<file path="src/rtl/freelist_refill_ctrl.sv">
// freelist_refill_ctrl: clears and rebuilds the 4-bank rename free list after reset/flush,
// then compacts ROB releases into lane order. Optional FreeCnt output under FREELIST_CNT_EN.
`default_nettype none

module freelist_refill_ctrl #(
  parameter int PREG_NUM = 128,
  parameter int PREG_W   = 7,
  parameter int ARCH_NUM = 32
) (
  input  logic                Clk,
  input  logic                Rest,
  input  logic                FlushReq,
  input  logic [PREG_NUM-1:0] CommitMap,
  input  logic                RobFreeAble1,
  input  logic                RobFreeAble2,
  input  logic                RobFreeAble3,
  input  logic                RobFreeAble4,
  input  logic [PREG_W-1:0]   RobFreeAddr1,
  input  logic [PREG_W-1:0]   RobFreeAddr2,
  input  logic [PREG_W-1:0]   RobFreeAddr3,
  input  logic [PREG_W-1:0]   RobFreeAddr4,
  output logic                FlAble1,
  output logic                FlAble2,
  output logic                FlAble3,
  output logic                FlAble4,
  output logic [PREG_W-1:0]   FlAddr1,
  output logic [PREG_W-1:0]   FlAddr2,
  output logic [PREG_W-1:0]   FlAddr3,
  output logic [PREG_W-1:0]   FlAddr4,
  output logic                FlClean,
  output logic                RenameHold,
  output logic                RobFreeStall,
`ifdef FREELIST_CNT_EN
  output logic [PREG_W:0]     FreeCnt,
`endif
  output logic                Busy
);

  localparam int GRP_NUM = PREG_NUM / 4;
  localparam int PTR_W   = PREG_W - 2;
  localparam logic [PREG_NUM-1:0] RST_SNAP = {{(PREG_NUM-ARCH_NUM){1'b0}}, {ARCH_NUM{1'b1}}};

  typedef enum logic {SCAN = 1'b0, IDLE = 1'b1} state_t;

  state_t              state, state_nxt;
  logic [PTR_W-1:0]    ptr, ptr_nxt;
  logic [PREG_NUM-1:0] snap, snap_nxt;
  logic [3:0]          able, able_nxt;
  logic [PREG_W-1:0]   addr [4];
  logic [PREG_W-1:0]   addr_nxt [4];
  logic                clean, clean_nxt;
  logic                hold, hold_nxt;
  logic                stall, stall_nxt;
  logic [3:0]          cand_v;
  logic [PREG_W-1:0]   cand_a [4];
  logic [3:0]          rob_v;
  logic [PREG_W-1:0]   rob_a [4];
  logic [2:0]          k;

  assign rob_v = {RobFreeAble4, RobFreeAble3, RobFreeAble2, RobFreeAble1};
  assign rob_a = '{RobFreeAddr1, RobFreeAddr2, RobFreeAddr3, RobFreeAddr4};

  always_comb begin
    state_nxt = state;
    ptr_nxt   = ptr;
    snap_nxt  = snap;
    clean_nxt = 1'b0;
    hold_nxt  = hold;
    stall_nxt = stall;
    able_nxt  = '0;
    addr_nxt  = '{default: '0};
    cand_v    = '0;
    cand_a    = '{default: '0};
    k         = '0;

    // Candidates are free pregs of the current group in SCAN, ROB releases in IDLE.
    for (int i = 0; i < 4; i++) begin
      if (state == SCAN) begin
        cand_a[i] = {ptr, 2'(i)};
        cand_v[i] = !snap[{ptr, 2'(i)}];
      end else begin
        cand_a[i] = rob_a[i];
        cand_v[i] = rob_v[i];
      end
    end

    for (int i = 0; i < 4; i++) begin
      if (cand_v[i]) begin
        addr_nxt[k[1:0]] = cand_a[i];
        able_nxt[k[1:0]] = 1'b1;
        k = k + 3'd1;
      end
    end

    if (state == SCAN) begin
      ptr_nxt = ptr + 1'b1;
      if (ptr == PTR_W'(GRP_NUM - 1)) begin
        state_nxt = IDLE;
        ptr_nxt   = '0;
      end
    end else begin
      hold_nxt  = 1'b0;
      stall_nxt = 1'b0;
    end

    // A flush restarts the rebuild from any state and drops this cycle's writes.
    if (FlushReq) begin
      state_nxt = SCAN;
      ptr_nxt   = '0;
      snap_nxt  = CommitMap;
      clean_nxt = 1'b1;
      hold_nxt  = 1'b1;
      stall_nxt = 1'b1;
      able_nxt  = '0;
      addr_nxt  = '{default: '0};
    end
  end

  always_ff @(posedge Clk) begin
    if (Rest) begin
      state <= SCAN;
      ptr   <= '0;
      snap  <= RST_SNAP;
      able  <= '0;
      addr  <= '{default: '0};
      clean <= 1'b1;
      hold  <= 1'b1;
      stall <= 1'b1;
    end else begin
      state <= state_nxt;
      ptr   <= ptr_nxt;
      snap  <= snap_nxt;
      able  <= able_nxt;
      addr  <= addr_nxt;
      clean <= clean_nxt;
      hold  <= hold_nxt;
      stall <= stall_nxt;
    end
  end

`ifdef FREELIST_CNT_EN
  logic [PREG_W:0]   free_cnt;
  logic [PREG_W+1:0] cnt_sum;

  assign cnt_sum = {1'b0, free_cnt} + (PREG_W+2)'(able[0]) + (PREG_W+2)'(able[1])
                 + (PREG_W+2)'(able[2]) + (PREG_W+2)'(able[3]);

  always_ff @(posedge Clk) begin
    if (Rest || FlushReq) begin
      free_cnt <= '0;
    end else if (cnt_sum > (PREG_W+2)'(PREG_NUM)) begin
      free_cnt <= (PREG_W+1)'(PREG_NUM);
    end else begin
      free_cnt <= cnt_sum[PREG_W:0];
    end
  end

  assign FreeCnt = free_cnt;
`else
  // Counter disabled: no FreeCnt port and no count state.
`endif

  assign {FlAble4, FlAble3, FlAble2, FlAble1} = able;
  assign FlAddr1      = addr[0];
  assign FlAddr2      = addr[1];
  assign FlAddr3      = addr[2];
  assign FlAddr4      = addr[3];
  assign FlClean      = clean;
  assign RenameHold   = hold;
  assign RobFreeStall = stall;
  assign Busy         = (state != IDLE);

endmodule

`default_nettype wire

</file>
<file path="config.mk">
export PLATFORM = ihp-sg13g2
export DESIGN_NAME = freelist_refill_ctrl
export DESIGN_NICKNAME = d
export VERILOG_FILES = /design/src/rtl/freelist_refill_ctrl.sv
export SDC_FILE = /design/constraint.sdc
export NUM_CORES = 1
export LEC_CHECK = 0
export ABC_AREA = 1
export BUFFER_PORTS_ARGS = -buffer_cell sg13g2_buf_2
export CORE_AREA = 18 18 188 191
export DETAILED_ROUTE_END_ITERATION = 6
export DIE_AREA = 0 0 206 209
export HOLD_SLACK_MARGIN = 0.02
export PLACE_DENSITY = 0.92
export SLEW_MARGIN = 20
export SYNTH_ARGS = -nofsm -noshare
export SYNTH_HDL_FRONTEND = slang
export SYNTH_SLANG_ARGS = --single-unit
</file>
<file path="constraint.sdc">
create_clock -name Clk -period 2 [get_ports Clk]
set_input_delay 0.4 -clock Clk [delete_from_list [all_inputs] [get_ports Clk]]
set_output_delay 0.4 -clock Clk [all_outputs]
set_load 0.005 [all_outputs]
</file>
---- After elaboration in Yosys (flattened, before gate mapping) ----
Cells that the tools add are included.
storage, ports and cells
  flip-flop bits (word level) ............. 168
  bits in latches ......................... 0
  bits in writable memories ............... 0
  ROM bits ................................ 0
  input bits .............................. 163
  word-level logic and storage cells ...... 94
  memories kept ........................... 0
operators by class
  add/subtract/negate cells ............... 3
  $mul .................................... 0
  div/mod/pow operators ................... 0
  magnitude comparators ................... 16
  eq/ne operators ......................... 1
  shift-type cells ........................ 0
  multiplexer cells ....................... 46
  bitwise operators ....................... 7
  reductions and logical operators ........ 11
operators with widths
  cell                                                                                 number
  28-bit bitwise mux                                                                   3
  28-bit two-way mux                                                                   3
  7-bit two-way mux                                                                    8
  7-bit demux with 2-bit select                                                        3
  7-bit by 8-bit less-than comparator with 1-bit output, second input constant         4
  1-bit binary-select mux with 5-bit select                                            4
  1-bit two-way mux                                                                    16
  4-bit two-way mux                                                                    3
  3-bit greater-or-equal comparator, second input constant                             3
  2-bit by 3-bit less-than comparator with 1-bit output, second input constant         3
  3-bit by 1-bit less-than comparator with 1-bit output, second input constant         3
  2-bit NOT with 3-bit output                                                          3
  4-bit OR                                                                             2
  1-bit demux with 2-bit select                                                        3
  2-bit by 1-bit greater-or-equal comparator with 1-bit output, second input constant  3
  1-bit logical AND                                                                    6
  5-bit by 1-bit adder with 5-bit output, second input constant                        1
  5-bit == test, second input constant                                                 1
  5-bit two-way mux                                                                    1
  1-bit zero test                                                                      4
  2-bit two-way mux                                                                    2
  1-bit by 4-bit OR with 4-bit output                                                  1
  1-bit by 1-bit adder with 2-bit output, second input constant                        1
  2-bit by 1-bit adder with 2-bit output, second input constant                        1
  2 further kinds                                                                      2

---- Logic depth before layout (Yosys ltp) ----
Gate-level depths: netlist (run 1).
  depth after elaboration ................. 16
  depth in mapped cells ................... 19
  mapped depth without buffers ............ 17

---- Least setup slack after synthesis (run 1) ----
OpenSTA, ideal clock, no wires.
  kind .................................... flip-flop to flip-flop
  from .................................... reg ptr[0]
  to ...................................... reg addr (netlist bit FlAddr2[1])
  setup time .............................. 117 ps
  data arrival time ....................... 1374 ps
  slack ................................... 510 ps
  cell stages (with the launch flop) ...... 17
  buffers on the path ..................... 4
  cells stage by stage .................... dfrbpq_1 > buf_16 > nand2_2 > inv_8 > buf_16 > buf_16 > a22oi_1 > nand3_1 > nand3_1 > nand3_1 > nand2_2 > nor2b_2 > buf_8 > nor2_2 > nand2b_1 > nand2b_2 > nand2_1
on the way
  word-level cells in the longest chain between the ends .. 16
  elaborated cells on any way between the ends .. 45
RTL lines
  item                                                                                   RTL line  text
  start: declaration                                                                     46        logic [PTR_W-1:0] ptr, ptr_nxt;
  start signal: assignment                                                               131       ptr <= ptr_nxt;
  1-bit binary-select mux with 5-bit select                                              80        cand_v[i] = !snap[{ptr, 2'(i)}];
  1-bit two-way mux (not written as such)                                                80
  1-bit zero test                                                                        80
  1-bit two-way mux                                                                      78        if (state == SCAN) begin
  1-bit two-way mux                                                                      88        if (cand_v[i]) begin
  1-bit by 1-bit adder with 2-bit output or 2-bit NOT with 3-bit output (tied branches)  91, 89
  2-bit two-way mux, or another cell as far along                                        88
  2-bit by 1-bit adder with 2-bit output, or another cell as far along                   91        k = k + 3'd1;
  2-bit two-way mux, or another cell as far along                                        88
  2-bit NOT with 3-bit output (not written as such), or another cell as far along        89        addr_nxt[k[1:0]] = cand_a[i];
  3-bit greater-or-equal comparator (not written as such), or another cell as far along  89
  1-bit logical AND (not written as such), or another cell as far along                  89
  7-bit two-way mux (not written as such) or 28-bit bitwise mux (tied branches)          89
  7-bit demux with 2-bit select or 28-bit two-way mux (tied branches)                    89, 88
  28-bit bitwise mux                                                                     89
  28-bit two-way mux *                                                                   88
  end signal: assignment                                                                 134       addr <= addr_nxt;
  end: declaration                                                                       49        logic [PREG_W-1:0] addr [4];
Every way passes the cells marked *; elsewhere a longest branch is shown, timed or not. The select of a mux whose other input is x is not followed.
A chain may end at the register's enable or synchronous reset.

---- Worst setup path after layout (run 1) ----
  from .................................... reg ptr[1]
  to ...................................... reg addr (netlist bit FlAddr3[1])
The elaborated chain is that of the path after synthesis.

==> results.py, run 1 <==
metrics = {
    "critical_path": {
        "crit_buf_inv": 2,
        "cp-start-kind": "register",
        "critical_path_required_ns": 2.25,
        "worstPathCellList": "buf_2 > buf_1 > nand3_1 > nand2_1 > nor2_1 > nand2_1 > nand3_1 > nand3_1 > nor2b_2 > nand2_2 > nand2_2 > nand2_1 > nand2_2 > o21ai_1",
        "critPathKind": "reg -> reg",
        "end_kind": "register",
        "cp.arrival_ns": 2.11,
        "worstPathMaxFanout": 8,
        "rrSetupSlack_ns": 0.13,
        "slowest_delay_ns": 0.24,
        "path_delay_family": "simple AND/OR/NAND/NOR gates",
        "cpMaxStageDelayCell": "dfrbpq_2",
    },
    "yosys": {
        "seq_area_frac_synth_pct": 52.88,
        "yosysWarnings": 1,
        "syn_inst": 1047,
        "yosysUniqueCellTypes": 28,
        "synth_area_sq_um": 15570,
        "syn_area_per_cell_sq_um": 14.87,
        "ys_seq_elements": 168,
    },
    "timing": {
        "max_slew.worst_pin.slew_ns": 0.5979,
        "tns_ns": 0,
        "rsz0062_at_grt": "no",
        "maxSlewViolCount": 0,
        "setup_viol": 0,
        "min_period_over_period_pct": 93.44,
        "max_freq_ghz": 0.5351,
        "slew_headroom_pct": 76.15,
        "drv_fanout": 1,
        "finalWorstPathRequiredPeriod_ns": 1.869,
        "finClkSkew_ns": 0.009098,
        "final_hold_viol_count": 0,
        "setup_ws_ns": 0.1311,
    },
    "floorplan": {
        "die-area_sq_um": 43050,
        "die_w_um": 206,
        "dieHeight_um": 209,
        "core-area_sq_um": 28820,
        "rows": 45,
        "initial_utilization_pct": 54.01,
        "nWellTaps": 0,
        "ios": 199,
    },
    "clock_tree": {
        "path_clk_slew_ns": 0.03,
        "cts.path.max_buffers": 3,
        "cts-htree-levels": 5,
        "tritoncts": "done",
        "clkLatencyLatePin_ns": 0.37,
        "cts_inserted_buffers": 49,
        "clock_sinks": 168,
        "root_buffer": "buf_8",
    },
    "routing": {
        "routed_wl_um": 37400,
        "drc": 0,
        "routed_via_density": 5.501,
        "drt_iter0_markers": 544,
        "via_count": 8307,
        "ant_nets": 0,
        "wl_per_cell_um": 24.77,
        "first_pass_iters": 5,
    },
    "global_route": {
        "grt_antenna_before_repair": 0,
        "track_usage_pct": 11.40,
        "grt.overflow.total": 0,
        "grt_pass1_vias": 8167,
        "grt_pass1_wl_um": 56010,
        "grt_max_degree": 17,
    },
    "cells_and_area": {
        "diodes": 0,
        "area_growth_pct": 29.74,
        "fillers": 1325,
        "layout-drive-gt1-share_pct": 20.66,
        "layout.nets": 1667,
    },
    "outcome": {
        "status": "complete, but fails checks",
        "violations": "fanout limit",
    },
    "power_and_ir_drop": {
        "power_density_nw_per_um2": 435.2,
        "ir_drop_uv": 11360,
        "p_leak_nw": 682.8,
    },
    "placed_design": {
        "dp_hpwl_um": 29600,
        "preCtsSetupSlack_ns": 0.04919,
        "gp_congestion": 0.5322,
        "io_buffers": 198,
    },
    "job": {
        "cap_violations": 0,
    },
    "hold_path": {
        "hold_class": "in -> reg",
    },
}
## per-layer routing
layer / track usage, % / vias up / routed length (um) / part of all wire (%)
Metal5: 0 / - / 63 / 0.17
Metal3: 16.47 / 396 / 15150 / 41
Metal1: - / 4228 / - / -
Metal4: 0.4552 / 12 / 2508 / 6.7
Metal2: 30.08 / 3671 / 19680 / 53
## through the flow
step	hold slack, ns	cells	power (mW)	cell area, sq um	util [%]
2_1_floorplan	0.2765	1214	5.062	16780	-
3_3_place_gp	0.2883	1446	5.262	18560	64.41
3_5_place_dp	0.2919	1447	5.284	18570	64.44
4_1_cts	0.1578	1506	8.784	20140	69.87
5_1_grt	0.1548	1510	9.019	20190	70.07
6_report	0.1892	1510	8.788	20190	70.07
## flip-flops by register name, summed over array words and instances, names as in the netlist, 4 cells and up
signal / flops
able: 4
FlAddr2: 7
snap: 128
FlAddr3: 7
FlAddr1: 7
FlAddr4: 7
ptr: 5
## cell type report
class | count | area [sq um] | share of cell area, %
tie | 168 | 1219 | 6.038
multi-input combinational | 637 | 5514 | 27.30
sequential | 168 | 8234 | 40.77
inverter | 179 | 1034 | 5.121
clock buffer | 49 | 1504 | 7.448
clock inverter | 8 | 43.55 | 0.2156
timing repair buffer | 301 | 2645 | 13.10
## placed cells by master, fill, tap and decap left out, drive strengths merged
cell	n
tiehi	168
nor2b	13
o21ai	137
nand3	70
nand3b	2
nand2	217
nor2	62
a21oi	65
a22oi	36
a21o	9
dfrbpq	168
nor4	1
inv	187
nor3	12
nand2b	13
buf	350
## cells by family (layout without fill, tap and decap cells)
kind of cell	Yosys count	in the layout	synth area share, %
other	1	168	0.04663
DFF	168	168	52.88
buffers and inverters	241	537	11.66
AOI/OAI and AO/OA	247	247	15.05
and+or+nand+nor	390	390	20.37
## power breakdown
group	switching, mW	total [mW]	internal [mW]
Sequential	0.0491	4.71	4.66
Clock	1.12	3.51	2.38
Combinational	0.350	0.569	0.219
## synth_stat cells (all sizes together)
| cell | n | area (sq um) |
|---|---|---|
| nor3 | 12 | 108.9 |
| o21ai | 137 | 1243 |
| dfrbpq | 168 | 8230 |
| nand2 | 217 | 1629 |
| nor2 | 62 | 486.3 |
| inv | 179 | 1032 |
| nor4 | 1 | 10.89 |
| tiehi | 1 | 7.258 |
| buf | 62 | 782.0 |
| nor2b | 13 | 128.8 |
| nand2b | 13 | 145.2 |
| nand3 | 70 | 635.0 |
| nand3b | 2 | 25.40 |
| a22oi | 36 | 390.5 |
| a21oi | 65 | 595.1 |
| a21o | 9 | 114.3 |
## final timing paths
kind         cells past startpoint          to     startpoint
max                             14  FlAddr3[1]         ptr[1]
min                              3    snap[98]  CommitMap[98]
max reg2reg                     14  FlAddr3[1]         ptr[1]
min reg2reg                      2    snap[50]       snap[50]
## worst min-delay path, cell delays in order
cell	delay, ns
buf_2	0.06
nand2_1	0.04
o21ai_1	0.04
## timing repair
action / in CTS / in global routing
pin swaps: 1 / 2
resized for setup: 0 / 6
hold buffers: 0 / 0
hold endpoints to repair: 0 / 0
endpoints found under the setup margin: 1 / 31
setup buffers: 2 / 4
No activity file was read; power rests on OpenSTA's default activity.
==> run 2, diff against run 1 <==
--- a/config.mk
+++ b/config.mk
@@ -12,6 +12,7 @@
 export DIE_AREA = 0 0 206 209
 export HOLD_SLACK_MARGIN = 0.02
 export PLACE_DENSITY = 0.92
+export SETUP_SLACK_MARGIN = 0.5
 export SLEW_MARGIN = 20
 export SYNTH_ARGS = -nofsm -noshare
 export SYNTH_HDL_FRONTEND = slang
==> results.py, run 2 (synthesized netlist as in run 1, its figures left out) <==
metrics = {
    "outcome": {
        "status": "complete, but fails checks",
        "violations": "fanout limit",
    },
    "routing": {
        "routed_wl_um": 41130,
        "wl_metal2_um": 21590,
        "first_pass_iters": 5,
        "routed_via_density": 5.657,
        "ant_nets": 0,
        "drt_iter0_markers": 681,
        "drc": 0,
        "metal3_length_um": 15920,
        "wl_per_cell_um": 26.33,
        "routed-wl-metal4_um": 3563,
        "via_count": 8836,
    },
    "power_and_ir_drop": {
        "power_density_nw_per_um2": 422.1,
        "power_frac_seq_pct": 53.0,
        "switching_share_pct": 17.77,
        "p_int_mw": 7.315,
        "ir_drop_uv": 14020,
        "finalPower_mw": 8.896,
        "p_comb_share_pct": 7.4,
        "p_leak_nw": 655.4,
        "p_sw_mw": 1.581,
        "clkPwrFrac_pct": 39.6,
    },
    "clock_tree": {
        "clkLatencyLatePin_ns": 0.37,
        "tritoncts": "done",
        "cts-htree-levels": 5,
        "cts_inserted_buffers": 49,
        "cts.path.max_buffers": 3,
        "root_buffer": "buf_8",
        "path_clk_slew_ns": 0.03,
        "clock_sinks": 168,
    },
    "timing": {
        "finalWorstPathRequiredPeriod_ns": 1.881,
        "tns_ns": 0,
        "finClkSkew_ns": 0.008915,
        "rsz0062_at_grt": "yes",
        "final_hold_viol_count": 0,
        "max_slew.worst_pin.slew_ns": 0.5655,
        "drv_fanout": 1,
        "setup_viol": 0,
        "max_freq_ghz": 0.5315,
        "maxSlewViolCount": 0,
        "min_period_over_period_pct": 94.07,
        "slew_headroom_pct": 77.45,
    },
    "cells_and_area": {
        "layout-drive-gt1-share_pct": 24.46,
        "layout_common_cells": "buf_2 (225), nand2_1 (191), inv_1 (176)",
        "fillers": 1219,
        "fin_cells": 1562,
        "regMostFlops": "snap",
        "layout.nets": 1719,
        "final_common_cell": "buf_2",
        "multi_input_area_sq_um": 5654,
        "fin_area_sq_um": 21080,
        "area_growth_pct": 35.40,
        "diodes": 0,
        "largest_reg_flops": 128,
        "regArea_sq_um": 8237,
    },
    "floorplan": {
        "die_w_um": 206,
        "rows": 45,
        "nWellTaps": 0,
        "die-area_sq_um": 43050,
        "core-area_sq_um": 28820,
        "dieHeight_um": 209,
        "initial_utilization_pct": 54.01,
        "ios": 199,
    },
    "critical_path": {
        "critical_path_required_ns": 2.25,
        "critPathKind": "reg -> reg",
        "rrSetupSlack_ns": 0.12,
        "crit_buf_inv": 4,
        "worstPathMaxFanout": 8,
        "cp.depth": 17,
        "end_kind": "register",
        "slowest_delay_ns": 0.23,
        "worstPathCellList": "buf_8 > buf_2 > nand3_1 > nand2_1 > nor2_2 > nand2_2 > nand3_1 > nand2_1 > nand2_2 > nand2_2 > nor2b_2 > nand2_2 > buf_1 > buf_1 > nor2_2 > a21oi_1 > nand2_1",
        "r2r_start": "ptr[1]",
        "r2r_cells": 17,
        "cpMaxStageDelayCell": "dfrbpq_2",
        "cp-start-kind": "register",
        "critPathLaunch": "ptr[1]",
        "path_common_cell": "nand2_2",
        "path_delay_family": "simple AND/OR/NAND/NOR gates",
        "cp.arrival_ns": 2.13,
        "r2r_end": "FlAddr2[0]",
    },
    "job": {
        "cap_violations": 0,
    },
    "placed_design": {
        "placed_cell_area_sq_um": 18570,
        "io_buffers": 198,
        "gp_congestion": 0.5322,
        "dp.cells": 1447,
        "dp_hpwl_um": 29600,
    },
    "global_route": {
        "grt_max_degree": 17,
        "grt_antenna_before_repair": 0,
        "grt_pass1_wl_um": 58870,
        "grt.overflow.total": 0,
        "grt_pass1_vias": 8443,
        "track_usage_pct": 12.00,
    },
    "hold_path": {
        "hp-start": "CommitMap[98]",
        "whs_path_depth": 3,
        "hold_class": "in -> reg",
        "hold_end": "snap[98]",
    },
}
==> run 2: worst max-delay path by stage <==
stage | to | slack [ns]
2_1_floorplan | FlAddr2[1] | 0.51
3_3_place_gp | FlAddr1[5] | 0.16
3_5_place_dp | FlAddr1[5] | 0.05
4_1_cts | FlAddr2[3] | 0.35
5_1_grt | FlAddr2[0] | 0.06
6_report | FlAddr2[0] | 0.12
==> run 2: timing repair <==
item	4_1_cts	5_1_grt
resized for setup	74	24
endpoints found under the setup margin	33	33
hold buffers	0	0
setup buffers	37	21
pin swaps	33	24
==> run 2: per-stage QoR <==
stage / setup WS, ns / hold WS, ns / util, %
floorplan: 0.5095 / 0.2765 / -
finish: 0.1186 / 0.1911 / 73.13
global placement: 0.1567 / 0.2883 / 64.41
CTS: 0.3529 / 0.1578 / 72.15
detailed placement: 0.04919 / 0.2919 / 64.44
global route: 0.06332 / 0.1538 / 73.13
==> run 2: worst min-delay path, delay by kind of cell <==
| kind | cells | cell delay [ns] |
|---|---|---|
| compound gates | 1 | 0.04 |
| buf+inv | 1 | 0.06 |
| simple gates | 1 | 0.04 |
==> run 2: final cells by class <==
type | count | share of cell area (%)
sequential | 168 | 39.08
tie | 168 | 5.785
multi-input combinational | 637 | 26.83
inverter | 179 | 4.976
clock inverter | 8 | 0.2066
clock buffer | 49 | 7.137
timing repair buffer | 353 | 15.99
==> run 2: power by group through the flow <==
stage          Clock, mW  Sequential [mW]  Combinational [mW]
5_1_grt             3.68             4.72               0.716
3_5_place_dp           0             4.75               0.538
4_1_cts             3.52             4.71               0.597
2_1_floorplan          0             4.73               0.337
6_report            3.52             4.71               0.659
3_3_place_gp           0             4.74               0.521
==> run 2: metal layers <==
layer / part of all wire [%] / up-vias / track usage (%)
Metal1: - / 4325 / -
Metal5: 0.14 / - / 0
Metal2: 52 / 3974 / 31.87
Metal3: 39 / 527 / 16.92
Metal4: 8.7 / 10 / 0.8092
==> run 3, diff against run 2 <==
--- a/config.mk
+++ b/config.mk
@@ -5,13 +5,12 @@
 export SDC_FILE = /design/constraint.sdc
 export NUM_CORES = 1
 export LEC_CHECK = 0
-export ABC_AREA = 1
 export BUFFER_PORTS_ARGS = -buffer_cell sg13g2_buf_2
-export CORE_AREA = 18 18 188 191
+export CORE_AREA = 18 18 193 196
 export DETAILED_ROUTE_END_ITERATION = 6
-export DIE_AREA = 0 0 206 209
+export DIE_AREA = 0 0 211 214
 export HOLD_SLACK_MARGIN = 0.02
-export PLACE_DENSITY = 0.92
+export PLACE_DENSITY = 0.91
 export SETUP_SLACK_MARGIN = 0.5
 export SLEW_MARGIN = 20
 export SYNTH_ARGS = -nofsm -noshare
==> results.py, run 3 <==
metrics = {
    "yosys": {
        "yosysUniqueCellTypes": 36,
        "yosysTopAreaCellShare_pct": 49.60,
        "syn_area_per_cell_sq_um": 17.25,
        "synth_commonest_cells": "dfrbpq_1 (168), a21oi_1 (122), nand2_1 (120), nand2b_1 (118), mux2_1 (81)",
        "seq_area_frac_synth_pct": 49.60,
        "synth_area_leaders": "dfrbpq_1 (50%), mux2_1 (8.9%), a21oi_1 (6.7%), nand2b_1 (6.5%), nand2_1 (5.2%)",
        "ys_seq_elements": 168,
        "syn_inst": 962,
        "synth_area_sq_um": 16590,
        "yosysTopAreaCell": "dfrbpq_1",
        "synth_most_common_cell": "dfrbpq_1",
        "synth_ff_type": "dfrbpq_1",
        "yosysWarnings": 1,
    },
    "global_route": {
        "grt_pass1_wl_um": 59110,
        "grt_max_degree": 17,
        "grt_antenna_before_repair": 0,
        "grt_pass1_vias": 8392,
        "track_usage_pct": 11.47,
        "grt.overflow.total": 0,
    },
    "floorplan": {
        "ios": 199,
        "dieHeight_um": 214,
        "initial_utilization_pct": 54.62,
        "core-area_sq_um": 30380,
        "rows": 46,
        "die_w_um": 211,
        "nWellTaps": 0,
        "die-area_sq_um": 45150,
    },
    "clock_tree": {
        "cts_inserted_buffers": 49,
        "cts-htree-levels": 5,
        "cts_hold_buf": 0,
        "root_buffer": "buf_8",
        "clkLatencyLatePin_ns": 0.38,
        "path_clk_slew_ns": 0.03,
        "cts.path.max_buffers": 3,
        "tritoncts": "done",
        "clock_sinks": 168,
    },
    "routing": {
        "ant_nets": 0,
        "drc": 0,
        "via_count": 8495,
        "wl_metal2_um": 20550,
        "metal3_length_um": 17270,
        "wl_per_cell_um": 27.91,
        "drt_iter0_markers": 653,
        "routed_wl_um": 40440,
        "routed_via_density": 5.863,
        "first_pass_iters": 5,
        "routed-wl-metal4_um": 2571,
    },
    "cells_and_area": {
        "utilization_pct": 71.98,
        "area_growth_pct": 31.77,
        "layout.nets": 1605,
        "diodes": 0,
        "regMostFlops": "snap",
        "largest_reg_flops": 128,
        "final_common_cell": "buf_2",
        "layout_common_cells": "buf_2 (223), tiehi (168), dfrbpq_1 (164)",
        "layout-drive-gt1-share_pct": 23.53,
    },
    "critical_path": {
        "rrSetupSlack_ns": 0.04,
        "critPathKind": "reg -> reg",
        "cp.arrival_ns": 2.20,
        "worstPathMaxFanout": 8,
        "critical_path_required_ns": 2.24,
        "r2r_cells": 11,
        "crit_end": "FlAddr2[5]",
        "critPathLaunch": "ptr[0]",
        "cp-start-kind": "register",
        "end_kind": "register",
        "r2r_end": "FlAddr2[5]",
        "r2r_start": "ptr[0]",
    },
    "placed_design": {
        "io_buffers": 198,
        "preCtsSetupSlack_ns": 0.0009530,
        "dp_hpwl_um": 30240,
        "gp_congestion": 0.5640,
    },
    "power_and_ir_drop": {
        "power_density_nw_per_um2": 413.0,
        "p_leak_nw": 709.7,
        "ir_drop_uv": 6134,
        "finalPower_mw": 9.031,
    },
    "outcome": {
        "violations": "fanout limit",
        "status": "complete, but fails checks",
    },
    "timing": {
        "finClkSkew_ns": 0.01401,
        "setup_ws_ns": 0.03987,
        "slew_headroom_pct": 83.58,
        "maxSlewViolCount": 0,
        "final_hold_viol_count": 0,
        "max_slew.worst_pin.slew_ns": 0.4117,
        "rsz0062_at_grt": "yes",
        "setup_viol": 0,
        "drv_fanout": 1,
        "min_period_over_period_pct": 98.01,
        "max_freq_ghz": 0.5102,
        "finalWorstPathRequiredPeriod_ns": 1.960,
    },
    "job": {
        "cap_violations": 0,
    },
    "hold_path": {
        "hold_class": "in -> reg",
    },
}
[run 3: cell count changes in the layout (fill, tap and decap cells not counted), moves of 39 or more]
cell / delta
mux2_1: +81
nand3_1: -57
inv_1: -161
a21oi_1: +57
nand2_1: -74
o21ai_1: -116
or2_1: +39
nand2b_1: +109
[run 3: metal layers]
layer	global-route usage [%]	share of wire (%)	up-vias
Metal5	0	0.12	-
Metal4	0.3983	6.4	4
Metal3	17.30	43	391
Metal2	29.75	51	3871
Metal1	-	-	4229
[run 3: area by class of cell]
type	instances	area, sq um
multi-input combinational	695	7472
fill	1268	8513
clock inverter	8	43.55
timing repair buffer	351	3331
clock buffer	50	1511
inverter	9	52.62
sequential	168	8237
tie	168	1219
[run 3: worst min path at each step]
stage	endpoint	startpoint	cells past startpoint	slack, ns
3_5_place_dp	snap[97]	snap[97]	2	0.30
2_1_floorplan	snap[56]	snap[56]	2	0.28
6_report	snap[62]	CommitMap[62]	3	0.20
3_3_place_gp	snap[41]	snap[41]	2	0.29
5_1_grt	snap[110]	CommitMap[110]	3	0.17
4_1_cts	snap[110]	CommitMap[110]	3	0.16
[run 3: cells by family after synthesis]
logic type      count (synthesis)  synth area share [%]
compound gates                167                 9.664
xor+xnor                        4                0.3499
mux                            92                 11.38
buf+inv                        98                 6.298
other cells                     1               0.04374
flops                         168                 49.60
simple gates                  432                 22.67
[run 3: worst max-delay path, cell delays in order, from the launching register on]
cell and delay, ns:
dfrbpq_2 0.24, buf_8 0.12, mux2_1 0.19, mux4_1 0.22, a221oi_1 0.21, buf_1 0.12, and2_2 0.11, xnor2_1 0.19
buf_1 0.12, buf_2 0.09, nand4_1 0.12, nand4_1 0.10
[run 3: where the power goes]
part	switching (mW)	internal, mW	total (mW)
sequential	0.0576	4.66	4.72
clock	1.14	2.39	3.53
combinational	0.377	0.406	0.783
total	1.58	7.45	9.03
[run 3: metrics by stage]
step | setup TNS, ns | hold WS, ns | area [sq um] | cells
global route | -0.1344 | 0.1728 | 21870 | 1449
floorplan | 0 | 0.2813 | 17830 | 1129
CTS | 0 | 0.1613 | 21540 | 1437
global placement | 0 | 0.2925 | 19540 | 1354
finish | 0 | 0.2015 | 21870 | 1449
detailed placement | 0 | 0.2964 | 19540 | 1354
[run 3: what timing repair did]
item,CTS,global route
setup buffers,25,12
pin swaps,12,23
setup endpoints to repair,33,33
gates resized for setup,50,37
